File: config.mk
export PLATFORM = ihp-sg13g2
export DESIGN_NAME = uart_tx_arb
export DESIGN_NICKNAME = d
export VERILOG_FILES = /design/src/rtl/uart_pkg.sv /design/src/rtl/uart_rr_pick.sv /design/src/rtl/uart_tx_arb.sv
export SDC_FILE = /design/constraint.sdc
export NUM_CORES = 1
export LEC_CHECK = 0
export BUFFER_PORTS_ARGS = -buffer_cell sg13g2_buf_2
export CELL_PAD_IN_SITES_DETAIL_PLACEMENT = 1
export CELL_PAD_IN_SITES_GLOBAL_PLACEMENT = 2
export CORE_ASPECT_RATIO = 1.25
export CORE_MARGIN = 18
export CORE_UTILIZATION = 31
export DETAILED_ROUTE_END_ITERATION = 6
export PLACE_DENSITY_LB_ADDON = 0.1
export SYNTH_ARGS = -nofsm -noshare
export SYNTH_HDL_FRONTEND = slang
export SYNTH_SLANG_ARGS = --single-unit
File: constraint.sdc
create_clock -name clk -period 1.17 [get_ports clk]
set_input_delay 0.0585 -clock clk [delete_from_list [all_inputs] [get_ports clk]]
set_output_delay 0.0585 -clock clk [all_outputs]
set_load 0.02 [all_outputs]
File: src/rtl/uart_pkg.sv
// -----------------------------------------------------------------------------
// uart_pkg
// Shared definitions for the UART transmit arbiter slice.
//   arb_state_t                : arbiter FSM encoding (IDLE / SEND / WAIT)
//   UART_ARB_TIMEOUT_CLKS_DEF  : default stall limit in clocks, only used when
//                                UART_ARB_TIMEOUT_EN is defined
// -----------------------------------------------------------------------------
package uart_pkg;

    typedef enum logic [1:0] {
        ST_IDLE = 2'd0,
        ST_SEND = 2'd1,
        ST_WAIT = 2'd2
    } arb_state_t;

    localparam int UART_ARB_TIMEOUT_CLKS_DEF = 1024;

endpackage

File: src/rtl/uart_rr_pick.sv
// -----------------------------------------------------------------------------
// uart_rr_pick
// Combinational round-robin picker: returns the first set request bit found
// searching upward from ptr_i+1, wrapping past NUM_REQ-1 back to 0.
// Ports:
//   req_i      in  NUM_REQ  request vector
//   ptr_i      in  IW       index of the most recent owner
//   win_o      out NUM_REQ  one-hot winner (all-zero when no request)
//   win_idx_o  out IW       index of the winner (0 when no request)
// -----------------------------------------------------------------------------
module uart_rr_pick #(
    parameter int NUM_REQ = 4,
    parameter int IW      = $clog2(NUM_REQ)
) (
    input  logic [NUM_REQ-1:0] req_i,
    input  logic [IW-1:0]      ptr_i,
    output logic [NUM_REQ-1:0] win_o,
    output logic [IW-1:0]      win_idx_o
);

    always_comb begin : p_pick
        logic [IW:0]   w_sum;
        logic [IW-1:0] w_pos;
        w_sum     = '0;
        w_pos     = '0;
        win_o     = '0;
        win_idx_o = '0;
        // Scan from the farthest candidate toward the nearest so the nearest
        // set bit after ptr_i is the last one written and therefore wins.
        for (int k = NUM_REQ; k >= 1; k--) begin
            w_sum = {1'b0, ptr_i} + (IW+1)'(k);
            if (w_sum >= (IW+1)'(NUM_REQ)) begin
                w_sum = w_sum - (IW+1)'(NUM_REQ);
            end
            w_pos = w_sum[IW-1:0];
            if (req_i[w_pos]) begin
                win_o        = '0;
                win_o[w_pos] = 1'b1;
                win_idx_o    = w_pos;
            end
        end
    end

endmodule

File: src/rtl/uart_tx_arb.sv
// -----------------------------------------------------------------------------
// uart_tx_arb
// Packet-granular round-robin arbiter sharing one UART TX serializer between
// NUM_REQ byte-stream requesters. An owner keeps the transmitter from its first
// byte until its 'last' byte has been reported done by the serializer.
// Optional feature macro: UART_ARB_TIMEOUT_EN -- revokes the grant of an owner
// that stalls (valid low in SEND) for TIMEOUT_CLKS clocks.
// Ports:
//   clk, resetn              clock, synchronous active-low reset
//   req_valid_i/req_last_i   per-requester byte valid / end-of-packet flag
//   req_data_i               byte of requester i at [8i+7:8i]
//   req_ready_o              byte accepted when valid & ready
//   grant_o                  one-hot owner, zero when free
//   tx_start_o / tx_d_o      start pulse and byte to the serializer
//   tx_busy_i / tx_done_i    serializer shifting / byte-finished pulse
//   timeout_o                pulse when a grant is revoked by timeout
// -----------------------------------------------------------------------------
module uart_tx_arb
    import uart_pkg::*;
#(
    parameter int NUM_REQ      = 4,
    parameter int TIMEOUT_CLKS = UART_ARB_TIMEOUT_CLKS_DEF
) (
    input  logic                 clk,
    input  logic                 resetn,
    input  logic [NUM_REQ-1:0]   req_valid_i,
    input  logic [8*NUM_REQ-1:0] req_data_i,
    input  logic [NUM_REQ-1:0]   req_last_i,
    output logic [NUM_REQ-1:0]   req_ready_o,
    output logic [NUM_REQ-1:0]   grant_o,
    output logic                 tx_start_o,
    output logic [7:0]           tx_d_o,
    input  logic                 tx_busy_i,
    input  logic                 tx_done_i,
    output logic                 timeout_o
);

    localparam int IW = $clog2(NUM_REQ);

    arb_state_t         r_state, w_state_next;
    logic [NUM_REQ-1:0] r_grant, w_grant_next;
    logic [IW-1:0]      r_gidx, w_gidx_next;
    logic [IW-1:0]      r_ptr, w_ptr_next;
    logic [7:0]         r_tx_d, w_tx_d_next;
    logic               r_tx_start, w_tx_start_next;
    logic               r_last, w_last_next;

    logic [7:0]         w_byte [NUM_REQ];
    logic [NUM_REQ-1:0] w_win;
    logic [IW-1:0]      w_win_idx;
    logic               w_sel_valid;
    logic               w_hs;
    logic               w_to_fire;

    genvar gi;
    generate
        for (gi = 0; gi < NUM_REQ; gi++) begin : g_slice
            assign w_byte[gi] = req_data_i[8*gi +: 8];
        end
    endgenerate

    uart_rr_pick #(
        .NUM_REQ (NUM_REQ),
        .IW      (IW)
    ) u_pick (
        .req_i     (req_valid_i),
        .ptr_i     (r_ptr),
        .win_o     (w_win),
        .win_idx_o (w_win_idx)
    );

    assign w_sel_valid = req_valid_i[r_gidx];
    assign w_hs        = (r_state == ST_SEND) && w_sel_valid && !tx_busy_i;
    assign req_ready_o = ((r_state == ST_SEND) && !tx_busy_i) ? r_grant : '0;

`ifdef UART_ARB_TIMEOUT_EN
    localparam int CW = (TIMEOUT_CLKS > 1) ? $clog2(TIMEOUT_CLKS) : 1;

    logic [CW-1:0] r_cnt;
    logic          r_timeout;

    assign w_to_fire = (r_state == ST_SEND) && !w_sel_valid &&
                       (r_cnt == CW'(TIMEOUT_CLKS - 1));

    // Stall counter: only advances while the owner withholds data in SEND.
    always_ff @(posedge clk) begin
        if (!resetn) begin
            r_cnt     <= '0;
            r_timeout <= 1'b0;
        end else begin
            r_timeout <= w_to_fire;
            if ((r_state != ST_SEND) || w_hs || w_to_fire) begin
                r_cnt <= '0;
            end else if (!w_sel_valid) begin
                r_cnt <= r_cnt + 1'b1;
            end
        end
    end

    assign timeout_o = r_timeout;
`else
    assign w_to_fire = 1'b0;
    assign timeout_o = 1'b0;
`endif

    always_comb begin
        w_state_next    = r_state;
        w_grant_next    = r_grant;
        w_gidx_next     = r_gidx;
        w_ptr_next      = r_ptr;
        w_tx_d_next     = r_tx_d;
        w_last_next     = r_last;
        w_tx_start_next = 1'b0;
        case (r_state)
            ST_IDLE: begin
                if (|req_valid_i) begin
                    w_grant_next = w_win;
                    w_gidx_next  = w_win_idx;
                    w_state_next = ST_SEND;
                end
            end
            ST_SEND: begin
                if (w_to_fire) begin
                    // Stalled owner goes to the back of the rotation.
                    w_ptr_next   = r_gidx;
                    w_grant_next = '0;
                    w_state_next = ST_IDLE;
                end else if (w_hs) begin
                    w_tx_d_next     = w_byte[r_gidx];
                    w_last_next     = req_last_i[r_gidx];
                    w_tx_start_next = 1'b1;
                    w_state_next    = ST_WAIT;
                end
            end
            ST_WAIT: begin
                if (tx_done_i) begin
                    if (r_last) begin
                        w_ptr_next   = r_gidx;
                        w_grant_next = '0;
                        w_state_next = ST_IDLE;
                    end else begin
                        w_state_next = ST_SEND;
                    end
                end
            end
            default: begin
                w_grant_next = '0;
                w_state_next = ST_IDLE;
            end
        endcase
    end

    always_ff @(posedge clk) begin
        if (!resetn) begin
            r_state    <= ST_IDLE;
            r_grant    <= '0;
            r_gidx     <= '0;
            r_ptr      <= IW'(NUM_REQ - 1);
            r_tx_d     <= 8'h00;
            r_tx_start <= 1'b0;
            r_last     <= 1'b0;
        end else begin
            r_state    <= w_state_next;
            r_grant    <= w_grant_next;
            r_gidx     <= w_gidx_next;
            r_ptr      <= w_ptr_next;
            r_tx_d     <= w_tx_d_next;
            r_tx_start <= w_tx_start_next;
            r_last     <= w_last_next;
        end
    end

    assign grant_o    = r_grant;
    assign tx_start_o = r_tx_start;
    assign tx_d_o     = r_tx_d;

endmodule
; Word-level counts from Yosys, hierarchy flattened
; Cells that the tools add are included.
[word_totals]
reg_bits = 20
input_bits = 44
[classes]
magnitude_cmp = 14
reduce_logical = 16
muxes = 46
eq_ne = 6
add_sub_neg = 8
bitwise_logic = 2
[ops]
columns = operator, n
row1 = $mux W4, 8
row2 = $mux W2, 11
row3 = $bmux W8 S2, 1
row4 = $mux W8, 2
row5 = $ge A3 B3 Y1 const B, 5
row6 = $lt A2 B3 Y1 const B, 5
row7 = $bmux W1 S2, 6
row8 = $mux W1, 12
row9 = $pmux W4 S3, 1
row10 = $demux W1 S2, 4
row11 = $ge A2 B1 Y1 const B, 4
row12 = $ne A2 B2 Y1 const B, 4
row13 = $sub A2 B1 Y2 const B, 4
row14 = $logic_and A1 B1 Y1, 7
row15 = $add A2 B2 Y3 const B, 2
row16 = $pmux W2 S3, 1
row17 = $reduce_and A2 Y1, 3
row18 = $reduce_and A3 Y1, 2
row19 = $reduce_and A4 Y1, 1
row20 = $reduce_or A4 Y1, 1
row21 = $add A2 B1 Y3 const B, 1
row22 = $add A2 B3 Y3 const B, 1
row23 = $not A2 Y3, 1
row24 = $eq A2 B1 Y1 const B, 1
row25 = other kinds (4), 4

; Logic depth before layout (Yosys ltp)
; Gate-level depths: netlist of run 1.
[logic_depth]
ltp_word = 13
mapped_depth = 6
ltp_nobuf = 4

; Modules after synthesis
; From an unflattened synthesis of run 1, not the netlist that was laid out.
[unflattened]
hier_cells = 156
area_unflattened_um2 = 2500.1
[modules_own_cells]
columns = module, area_per_inst_um2, seq_area_each_um2, cells_each, instances
row1 = uart_tx_arb, 2168.1, 979.8, 119, 1
row2 = uart_rr_pick, 332.0, 0.0, 37, 1

; Least setup slack after synthesis of run 1
; No wires, ideal clock.
[synth_timing]
kind = reg-to-reg
startpoint = register r_gidx[1]
endpoint = register r_tx_d[5], in the netlist tx_d_o[5]
setup_time_ns = 0.117
t_arrival_ns = 0.815
required_ns = 1.053
path_stages_with_launch = 6
slack_ns = 0.238
path_buffers = 1
synth_period_minus_slack_ns = 0.932
cell_sequence = dfrbpq_1 > mux4_1 > nand3_1 > buf_4 > mux2_1 > and2_1
[synth_between]
elab_chain_len = 5
elab_cells_between_ends = 9
cone_classes = mux: 5 / bitwise: 1 / reduce/logical: 3
[synth_rtl]
columns = element, line_no
row1 = start: declaration, uart_tx_arb.sv:42  ; logic [IW-1:0] r_gidx, w_gidx_next;
row2 = start signal: assignment, uart_tx_arb.sv:165  ; r_gidx <= w_gidx_next;
row3 = $bmux W1 S2, uart_tx_arb.sv:72  ; assign w_sel_valid = req_valid_i[r_gidx];
row4 = $mux W1 (not written as such), uart_tx_arb.sv:72
row5 = $logic_and A1 B1 Y1 (2 in series), uart_tx_arb.sv:73  ; assign w_hs = (r_state == ST_SEND) && w_sel_valid && !tx_busy_i;
row6 = $reduce_and A2 Y1 (no source line), n/a
row7 = end signal: assignment, uart_tx_arb.sv:167  ; r_tx_d <= w_tx_d_next;
row8 = end: declaration, uart_tx_arb.sv:44  ; logic [7:0] r_tx_d, w_tx_d_next;
; Several ways; a longest one is shown, not always the timed one. The select of a mux whose other input is x is not followed.
; A chain may end at the register's enable or synchronous reset.

; Worst setup path in the final report of run 1
[layout_timing]
startpoint = register r_gidx[1]
endpoint = register r_tx_d[1], in the netlist tx_d_o[1]
; The elaborated chain is that of the path after synthesis.

==> results of run 1 <==
[worst register-to-register path: cells and delay by family, from the launching register on]
| kind | cells | stage delay [ps] |
|---|---|---|
| DFF | 1 | 220 |
| and+or+nand+nor | 2 | 230 |
| AOI/OAI and AO/OA | 1 | 70 |
| muxes | 1 | 220 |
| buffers and inverters | 2 | 220 |
[flip-flops by register name, indices dropped and copies added (netlist names)]
register / flops
tx_d_o: 8
r_gidx: 2
r_ptr: 2
grant_o: 4
tx_start_o: 1
r_last: 1
r_state: 2
[Yosys cell counts (2+ instances only)]
cell type	count	area [sq um]
nor2_1	3	21.8
nand2b_1	14	127
nand2_1	17	123
buf_8	3	70.8
a21oi_1	20	181
buf_2	2	18.1
buf_1	6	43.5
and2_1	9	81.6
nor2b_1	3	27.2
nand4_1	2	21.8
or2_1	5	45.4
o21ai_1	9	81.6
inv_1	4	21.8
mux2_1	5	90.7
a22oi_1	2	21.7
a21o_1	3	38.1
dfrbpq_1	20	980
mux4_1	10	381
[metal layers]
layer / vias up / global-route usage, % / routed length [um]
Metal1: 681 / - / -
Metal2: 536 / 14.7 / 3450
Metal3: 12 / 7.88 / 2460
Metal4: 0 / 0 / 61
Metal5: - / 0 / 0
[metrics by stage]
step / hold slack (ps) / instances / power, mW / cell area, sq um / utilization [%]
finish: 79.0 / 229 / 1.59 / 3190 / 41.0
global route: 66.3 / 229 / 1.67 / 3190 / 41.0
CTS: 74.7 / 229 / 1.61 / 3190 / 41.0
detailed placement: 274 / 224 / 1.30 / 3120 / 40.0
global placement: 276 / 224 / 1.30 / 3120 / 40.0
floorplan: 132 / 163 / 1.19 / 2590 / -
[layout make-up]
type | count | area [sq um] | share of cell area [%]
Sequential cell | 20 | 980 | 30.7
Inverter | 4 | 21.8 | 0.683
Tie cell | 21 | 152 | 4.78
Timing Repair Buffer | 73 | 673 | 21.1
Clock buffer | 5 | 72.6 | 2.28
Multi-Input combinational cell | 106 | 1290 | 40.4
[worst min path at each step]
stage	slack, ps	endpoint	depth (start not counted)	from
after global routing	70	r_ptr[0]$_SDFFE_PN1P_	2	resetn
final	80	r_ptr[1]$_SDFFE_PN1P_	2	resetn
after global placement	280	r_ptr[0]$_SDFFE_PN1P_	2	resetn
after CTS	70	r_ptr[1]$_SDFFE_PN1P_	2	resetn
after floorplan	130	r_ptr[0]$_SDFFE_PN1P_	1	resetn
after detailed placement	270	r_ptr[1]$_SDFFE_PN1P_	2	resetn
[cell families (layout without fill, tap and decap cells)]
| group | after synthesis | in the layout |
|---|---|---|
| simple gates | 56 | 56 |
| compound gates | 35 | 35 |
| flops | 20 | 20 |
| buf+inv | 16 | 82 |
| mux | 15 | 15 |
| other cells | 2 | 21 |
[power by group through the flow]
stage	sequential [mW]	clock, mW	combinational (mW)
floorplan	0.997	0	0.198
global placement	0.987	0	0.311
detailed placement	0.988	0	0.316
CTS	0.977	0.319	0.317
global route	0.979	0.349	0.342
finish	0.977	0.302	0.313
==> reports/results.txt, run 1 <==
Max Cap Viol - 0
dpl ws - 95.4 ps
Worst EP arrival - 1140 ps
Sw Ratio - 18.7%
crit path time final - 1090 ps
Comb pwr share - 19.6%
Max FO, Critical Path - 7
routed len/inst - 26.0 um
Rows - 26
XOR/XNOR share of the synthesized area - 0%
fillers - 572
IO Port Bufs - 60
simple logic cell fraction of the synthesized area - 19.6%
clock share of power - 19.0%
worst r2r path cells - 6
CTS resizes - 0
Compound-Gate Fraction of Synth Area - 13.8%
Critical Path Max Stage Delay - 220 ps
crit end category - flop
Distinct cells, synth - 25
Critical Path End - tx_d_o[1]$_SDFFE_PN0P_
FF+latch count, synth - 20
RePlAce Congestion - 0.528
Die W - 116 um
post-CTS setup buffer count - 0
vias in the first global route - 1,362
vias after detailed routing - 1,229
drt drc - 0
Pint - 1.29 mW
GRT Util Overall - 5.37%
final wirelength - 5960 um
outcome - finished clean
I/O pin total - 62
final worst-path cycle share - 92.8%
# Taps - 0
Post-DP HPWL - 5020 um
Num CTS Buffers - 5
register area share after synthesis - 39.9%
CP Depth - 6
clock transition at the registers of the reported paths - 40 ps
setup TNS - 0 ps
Peak Freq - 921 MHz
Slew HR - 89.2%
Synth Warn # - 1
CP Class - reg2reg
mean area per synthesized cell - 17.0 sq um
commonest non-fill, non-tap cells in the layout - 61 x buf_2, 20 x a21oi_1, 20 x dfrbpq_1, 20 x tiehi, 17 x nand2_1
1st-pass router iterations - 4
most common cell after layout, fill and taps aside - buf_2
root buffer cell - buf_4
HP Class - in2reg
worst-skew pair later-pin latency - 190 ps
die area - 15,700 sq um
peak supply drop - 2480 uV
# hold bufs at CTS - 0
Final Hold Vio Count - 0
critical path startpoint - r_gidx[1]$_SDFFE_PN0P_
Worst Tran Pin Value - 270 ps
max-fanout violation count - 0
Buf/Inv on CP - 2
net switching power - 0.298 mW
n_diodes - 0
largest family of logic cells by synthesized area - simple AND/OR/NAND/NOR gates
Required @ worst endpoint - 1230 ps
worst r2r src - r_gidx[1]$_SDFFE_PN0P_
Mapped Area - 2450 sq um
initial antenna violation count - 0
grt ovf - 0
RSZ-0062 raised after global routing - false
Vias/cell - 5.37
first-pass GRT wire length - 9100 um
mux cell area share after synthesis - 19.2%
clock tree buffer depth - 2
Max Transition Viols Final - 0
Reg power frac - 61.4%
Detail Route Antenna Nets - 0
Post-synth top flop - dfrbpq_1
core area - 7780 sq um
critical-path cell list - mux4_1, nand3_1, buf_8, buf_1, nand2b_1, a21oi_1
Initial Utilization - 31.5%
leakage dissipation - 282 nW
CTS tree - done
CTS H-Tree Depth - 2
die height - 135 um
Final WS setup - 84.7 ps
Finish-stage setup viols - 0
layout cell share with drive strength beyond 1 - 29.7%
Cells after Synth - 144
# clock sinks - 20
synthesis-to-layout area growth - 30.0%
Pwr per Cell Area - 499 nW/um^2
nets - 275
r2r endpoint - tx_d_o[1]$_SDFFE_PN0P_
DRT iter0 DRCs - 22
CP top delay family - simple AND/OR/NAND/NOR gates
Startpoint Class - flop
reg-to-reg slack, setup - 80 ps
largest net degree at the start of global routing - 9
Worst Skew - 4.73 ps
Worst path slowest cell - dfrbpq_1
Note: power is estimated with default switching activity, not from simulation.
==> inputs of run 2 (changes only) <==
--- a/config.mk
+++ b/config.mk
@@ -12,7 +12,7 @@
 export CORE_MARGIN = 18
 export CORE_UTILIZATION = 31
 export DETAILED_ROUTE_END_ITERATION = 6
-export PLACE_DENSITY_LB_ADDON = 0.1
+export PLACE_DENSITY = 0.78
 export SYNTH_ARGS = -nofsm -noshare
 export SYNTH_HDL_FRONTEND = slang
 export SYNTH_SLANG_ARGS = --single-unit
==> reports/results.txt, run 2 (synthesis results as in run 1) <==
Hold Path Sink - r_ptr[1]$_SDFFE_PN1P_ (unchanged)
Comb pwr share - 19.3% (was 19.6%)
root buffer cell - buf_4 (unchanged)
nets - 276 (was 275)
grt ovf - 0 (unchanged)
CTS resizes - 0 (unchanged)
Final WS setup - 122 ps (was 84.7 ps)
CP Class - reg2reg (unchanged)
vias after detailed routing - 1,250 (was 1,229)
final wirelength - 6230 um (was 5960 um)
RePlAce Congestion - 0.560 (was 0.528)
outcome - finished clean (unchanged)
Peak Freq - 954 MHz (was 921 MHz)
die height - 135 um (unchanged)
DRT Metal2 WL - 3830 um (was 3450 um)
Worst path slowest cell - dfrbpq_1 (unchanged)
post-CTS setup buffer count - 0 (unchanged)
clock tree buffer depth - 2 (unchanged)
Detail Route Antenna Nets - 0 (unchanged)
# clock sinks - 20 (unchanged)
Max Transition Viols Final - 0 (unchanged)
Worst EP arrival - 1110 ps (was 1140 ps)
Pint - 1.29 mW (about the same)
core area - 7780 sq um (unchanged)
setup TNS - 0 ps (unchanged)
most common cell after layout, fill and taps aside - buf_2 (unchanged)
CTS H-Tree Depth - 2 (unchanged)
worst r2r src - r_gidx[0]$_SDFFE_PN0P_ (was r_gidx[1]$_SDFFE_PN0P_)
Reg power frac - 61.4% (about the same)
DRT iter0 DRCs - 48 (was 22)
Max FO, Critical Path - 8 (was 7)
worst r2r path cells - 6 (unchanged)
Required @ worst endpoint - 1230 ps (about the same)
hold path depth - 2 (unchanged)
commonest non-fill, non-tap cells in the layout - 60 x buf_2, 20 x a21oi_1, 20 x dfrbpq_1, 20 x tiehi, 17 x nand2_1 (was 61 x buf_2, 20 x a21oi_1, 20 x dfrbpq_1, 20 x tiehi, 17 x nand2_1)
final worst-path cycle share - 89.5% (was 92.8%)
Worst Skew - 2.80 ps (was 4.73 ps)
RSZ-0062 raised after global routing - false (unchanged)
layout cell share with drive strength beyond 1 - 28.7% (was 29.7%)
crit path time final - 1050 ps (was 1090 ps)
worst-skew pair later-pin latency - 190 ps (about the same)
critical path startpoint - r_gidx[0]$_SDFFE_PN0P_ (was r_gidx[1]$_SDFFE_PN0P_)
die area - 15,700 sq um (unchanged)
Critical Path Max Stage Delay - 260 ps (was 220 ps)
HP Class - in2reg (unchanged)
vias in the first global route - 1,360 (was 1,362)
Max Cap Viol - 0 (unchanged)
Metal3 routed WL - 2370 um (was 2460 um)
Sw Ratio - 19.2% (was 18.7%)
crit end category - flop (unchanged)
1st-pass router iterations - 4 (unchanged)
Vias/cell - 5.43 (was 5.37)
drt drc - 0 (unchanged)
leakage dissipation - 282 nW (about the same)
reg-to-reg slack, setup - 120 ps (was 80 ps)
Worst Tran Pin Value - 195 ps (was 270 ps)
Rows - 26 (unchanged)
Startpoint Class - flop (unchanged)
clock share of power - 19.3% (was 19.0%)
max FFs per register - 8 (unchanged)
max-fanout violation count - 0 (unchanged)
Metal4 routed WL - 39 um (was 61 um)
clock transition at the registers of the reported paths - 40 ps (about the same)
Util after Layout - 40.8% (was 41.0%)
net switching power - 0.305 mW (was 0.298 mW)
# Taps - 0 (unchanged)
r2r endpoint - tx_d_o[3]$_SDFFE_PN0P_ (was tx_d_o[1]$_SDFFE_PN0P_)
critical-path cell list - mux4_1, nand3_1, buf_8, buf_1, nand2b_1, a21oi_1 (unchanged)
Die W - 116 um (unchanged)
synthesis-to-layout area growth - 29.6% (was 30.0%)
dpl ws - 123 ps (was 95.4 ps)
Pwr per Cell Area - 501 nW/um^2 (was 499 nW/um^2)
Slew HR - 92.2% (was 89.2%)
first-pass GRT wire length - 9440 um (was 9100 um)
Worst Hold Slack - 79.3 ps (was 79.0 ps)
initial antenna violation count - 0 (unchanged)
Initial Utilization - 31.5% (unchanged)
peak supply drop - 3820 uV (was 2480 uV)
I/O pin total - 62 (unchanged)
CTS tree - done (unchanged)
Final Hold Vio Count - 0 (unchanged)
Hold Path Origin - resetn (unchanged)
GRT Util Overall - 5.58% (was 5.37%)
routed len/inst - 27.1 um (was 26.0 um)
Post-DP HPWL - 5330 um (was 5020 um)
n_diodes - 0 (unchanged)
largest net degree at the start of global routing - 9 (unchanged)
# hold bufs at CTS - 0 (unchanged)
Num CTS Buffers - 5 (unchanged)
IO Port Bufs - 60 (unchanged)
Finish-stage setup viols - 0 (unchanged)
## run 2: worst max-delay path: cells and delay by family (launching register included)
family                 cells  cell delay, ps
AOI/OAI and AO/OA          1              70
buffers and inverters      2             240
DFF                        1             260
muxes                      1             130
and+or+nand+nor            2             210
## run 2: worst max-delay path by stage
stage | to | slack, ps
2_1_floorplan | tx_d_o[5]$_SDFFE_PN0P_ | 240
3_3_place_gp | tx_d_o[0]$_SDFFE_PN0P_ | 180
3_5_place_dp | tx_d_o[3]$_SDFFE_PN0P_ | 120
4_1_cts | tx_d_o[3]$_SDFFE_PN0P_ | 110
5_1_grt | tx_d_o[6]$_SDFFE_PN0P_ | 20
6_report | tx_d_o[3]$_SDFFE_PN0P_ | 120
## run 2: power groups by stage
stage | Sequential, mW | Combinational [mW] | Clock, mW
5_1_grt | 0.982 | 0.336 | 0.349
2_1_floorplan | 0.997 | 0.198 | 0
4_1_cts | 0.979 | 0.311 | 0.322
3_3_place_gp | 0.988 | 0.305 | 0
6_report | 0.978 | 0.308 | 0.308
3_5_place_dp | 0.990 | 0.309 | 0
## run 2: area by class of cell
type / count / area [sq um]
clock buffer: 5 / 72.6
fill: 570 / 4600
inverter: 4 / 21.8
multi-input combinational: 106 / 1290
sequential: 20 / 980
tie: 21 / 152
timing repair buffer: 74 / 662
## run 2: metrics by stage
step | power, mW | area [sq um] | instances
after CTS | 1.61 | 3180 | 230
after global placement | 1.29 | 3110 | 225
after detailed placement | 1.30 | 3110 | 225
after global routing | 1.67 | 3180 | 230
final | 1.59 | 3180 | 230
after floorplan | 1.19 | 2590 | 163
## run 2: layer usage
layer | share of wire (%) | vias to the layer above | GRT usage, %
Metal1 | - | 686 | -
Metal3 | 38 | 11 | 7.77
Metal2 | 61 | 553 | 15.9
Metal4 | 0.63 | 0 | 0
Metal5 | 0 | - | 0
==> inputs of run 3 (changes only) <==
--- a/config.mk
+++ b/config.mk
@@ -10,9 +10,11 @@
 export CELL_PAD_IN_SITES_GLOBAL_PLACEMENT = 2
 export CORE_ASPECT_RATIO = 1.25
 export CORE_MARGIN = 18
-export CORE_UTILIZATION = 31
+export CORE_UTILIZATION = 32
+export CTS_BUF_LIST = sg13g2_buf_8
 export DETAILED_ROUTE_END_ITERATION = 6
-export PLACE_DENSITY = 0.78
+export PLACE_DENSITY = 0.8
+export SKIP_CTS_REPAIR_TIMING = 1
 export SYNTH_ARGS = -nofsm -noshare
 export SYNTH_HDL_FRONTEND = slang
 export SYNTH_SLANG_ARGS = --single-unit
==> reports/results.txt, run 3 (synthesis results as in run 1) <==
die area - 15,300 sq um (was 15,700 sq um)
vias in the first global route - 1,360 (unchanged)
final wirelength - 6120 um (was 6230 um)
# Taps - 0 (unchanged)
Hold Path Sink - r_ptr[1]$_SDFFE_PN1P_ (unchanged)
Rows - 25 (was 26)
outcome - finished clean (unchanged)
clock tree buffer depth - 2 (unchanged)
DRT iter0 DRCs - 92 (was 48)
Initial Utilization - 33.4% (was 31.5%)
IO Port Bufs - 60 (unchanged)
worst r2r path cells - 5 (was 6)
Finish-stage setup viols - 0 (unchanged)
max-fanout violation count - 0 (unchanged)
Num CTS Buffers - 5 (unchanged)
largest net degree at the start of global routing - 9 (unchanged)
r2r endpoint - tx_d_o[0]$_SDFFE_PN0P_ (was tx_d_o[3]$_SDFFE_PN0P_)
CTS H-Tree Depth - 2 (unchanged)
reg-to-reg slack, setup - 100 ps (was 120 ps)
drt drc - 0 (unchanged)
worst-skew pair later-pin latency - 140 ps (was 190 ps)
Max FO, Critical Path - 8 (unchanged)
Worst EP arrival - 1080 ps (was 1110 ps)
crit path time final - 1070 ps (was 1050 ps)
I/O pin total - 62 (unchanged)
root buffer cell - buf_8 (was buf_4)
Worst Tran Pin Value - 239 ps (was 195 ps)
crit end category - flop (unchanged)
final worst-path cycle share - 91.2% (was 89.5%)
max FFs per register - 8 (unchanged)
Max Transition Viols Final - 0 (unchanged)
Peak Freq - 937 MHz (was 954 MHz)
Final WS setup - 103 ps (was 122 ps)
most common cell after layout, fill and taps aside - buf_2 (unchanged)
1st-pass router iterations - 4 (unchanged)
Final Hold Vio Count - 0 (unchanged)
Detail Route Antenna Nets - 0 (unchanged)
hold path depth - 2 (unchanged)
first-pass GRT wire length - 9420 um (was 9440 um)
CTS tree - done (unchanged)
setup TNS - 0 ps (unchanged)
GRT Util Overall - 5.66% (was 5.58%)
layout cell share with drive strength beyond 1 - 28.7% (unchanged)
vias after detailed routing - 1,288 (was 1,250)
CP Class - reg2reg (unchanged)
Post-DP HPWL - 5220 um (was 5330 um)
nets - 276 (unchanged)
Startpoint Class - flop (unchanged)
# clock sinks - 20 (unchanged)
routed len/inst - 26.6 um (was 27.1 um)
initial antenna violation count - 0 (unchanged)
worst r2r src - r_gidx[1]$_SDFFE_PN0P_ (was r_gidx[0]$_SDFFE_PN0P_)
peak supply drop - 6220 uV (was 3820 uV)
RSZ-0062 raised after global routing - false (unchanged)
Vias/cell - 5.60 (was 5.43)
grt ovf - 0 (unchanged)
RePlAce Congestion - 0.537 (was 0.560)
clock transition at the registers of the reported paths - 30 ps (was 40 ps)
die height - 134 um (was 135 um)
Die W - 114 um (was 116 um)
core area - 7350 sq um (was 7780 sq um)
Required @ worst endpoint - 1180 ps (was 1230 ps)
leakage dissipation - 251 nW (was 282 nW)
Slew HR - 90.5% (was 92.2%)
n_diodes - 0 (unchanged)
HP Class - in2reg (unchanged)
Worst Skew - 2.14 ps (was 2.80 ps)
dpl ws - 20.1 ps (was 123 ps)
commonest non-fill, non-tap cells in the layout - 60 x buf_2, 20 x a21oi_1, 20 x dfrbpq_1, 20 x tiehi, 17 x nand2_1 (unchanged)
Max Cap Viol - 0 (unchanged)
Pwr per Cell Area - 554 nW/um^2 (was 501 nW/um^2)
Hold Path Origin - resetn (unchanged)
synthesis-to-layout area growth - 31.4% (was 29.6%)
==> run 3: worst max-delay path: stages, from the launching register on <==
cell	delay (ps)
dfrbpq_1	220
mux4_1	240
nand3_1	140
buf_1	160
nand2b_1	100
a21oi_1	70
==> run 3: worst max-delay path by stage <==
stage	slack [ps]	endpoint	from
2_1_floorplan	240	tx_d_o[5]$_SDFFE_PN0P_	r_gidx[1]$_SDFFE_PN0P_
4_1_cts	9	tx_d_o[4]$_SDFFE_PN0P_	r_gidx[1]$_SDFFE_PN0P_
3_5_place_dp	20	tx_d_o[4]$_SDFFE_PN0P_	r_gidx[1]$_SDFFE_PN0P_
6_report	100	tx_d_o[0]$_SDFFE_PN0P_	r_gidx[1]$_SDFFE_PN0P_
5_1_grt	9	tx_d_o[4]$_SDFFE_PN0P_	r_gidx[1]$_SDFFE_PN0P_
3_3_place_gp	120	tx_d_o[0]$_SDFFE_PN0P_	r_gidx[1]$_SDFFE_PN0P_
==> run 3: final cells by class <==
class	count	area [sq um]
multi-input combinational	106	1290
clock buffer	5	118
timing repair buffer	74	662
fill	541	4120
sequential	20	980
inverter	4	21.8
tie	21	152
==> run 3: metal layers <==
metal	share of wire (%)	track usage [%]	up-vias	routed length [um]
Metal3	37	7.84	14	2240
Metal2	62	15.6	591	3790
Metal4	1.5	0	0	93
Metal1	-	-	683	-
Metal5	0	0	-	0
==> run 3: power breakdown <==
part           internal [mW]  total (mW)  switching [mW]
Clock                  0.315       0.497           0.182
Sequential             0.962       0.980          0.0180
Combinational          0.173       0.310           0.137
Total                   1.45        1.79           0.337
==> run 3: through the flow <==
step / total power, mW / std cells / instance area, sq um / hold WS (ps) / utilization, %
CTS: 1.80 / 229 / 3220 / 131 / 43.8
finish: 1.79 / 230 / 3220 / 130 / 43.9
detailed placement: 1.30 / 224 / 3100 / 279 / 42.2
floorplan: 1.19 / 163 / 2590 / 132 / -
global placement: 1.29 / 224 / 3100 / 269 / 42.2
global route: 1.86 / 230 / 3220 / 135 / 43.9
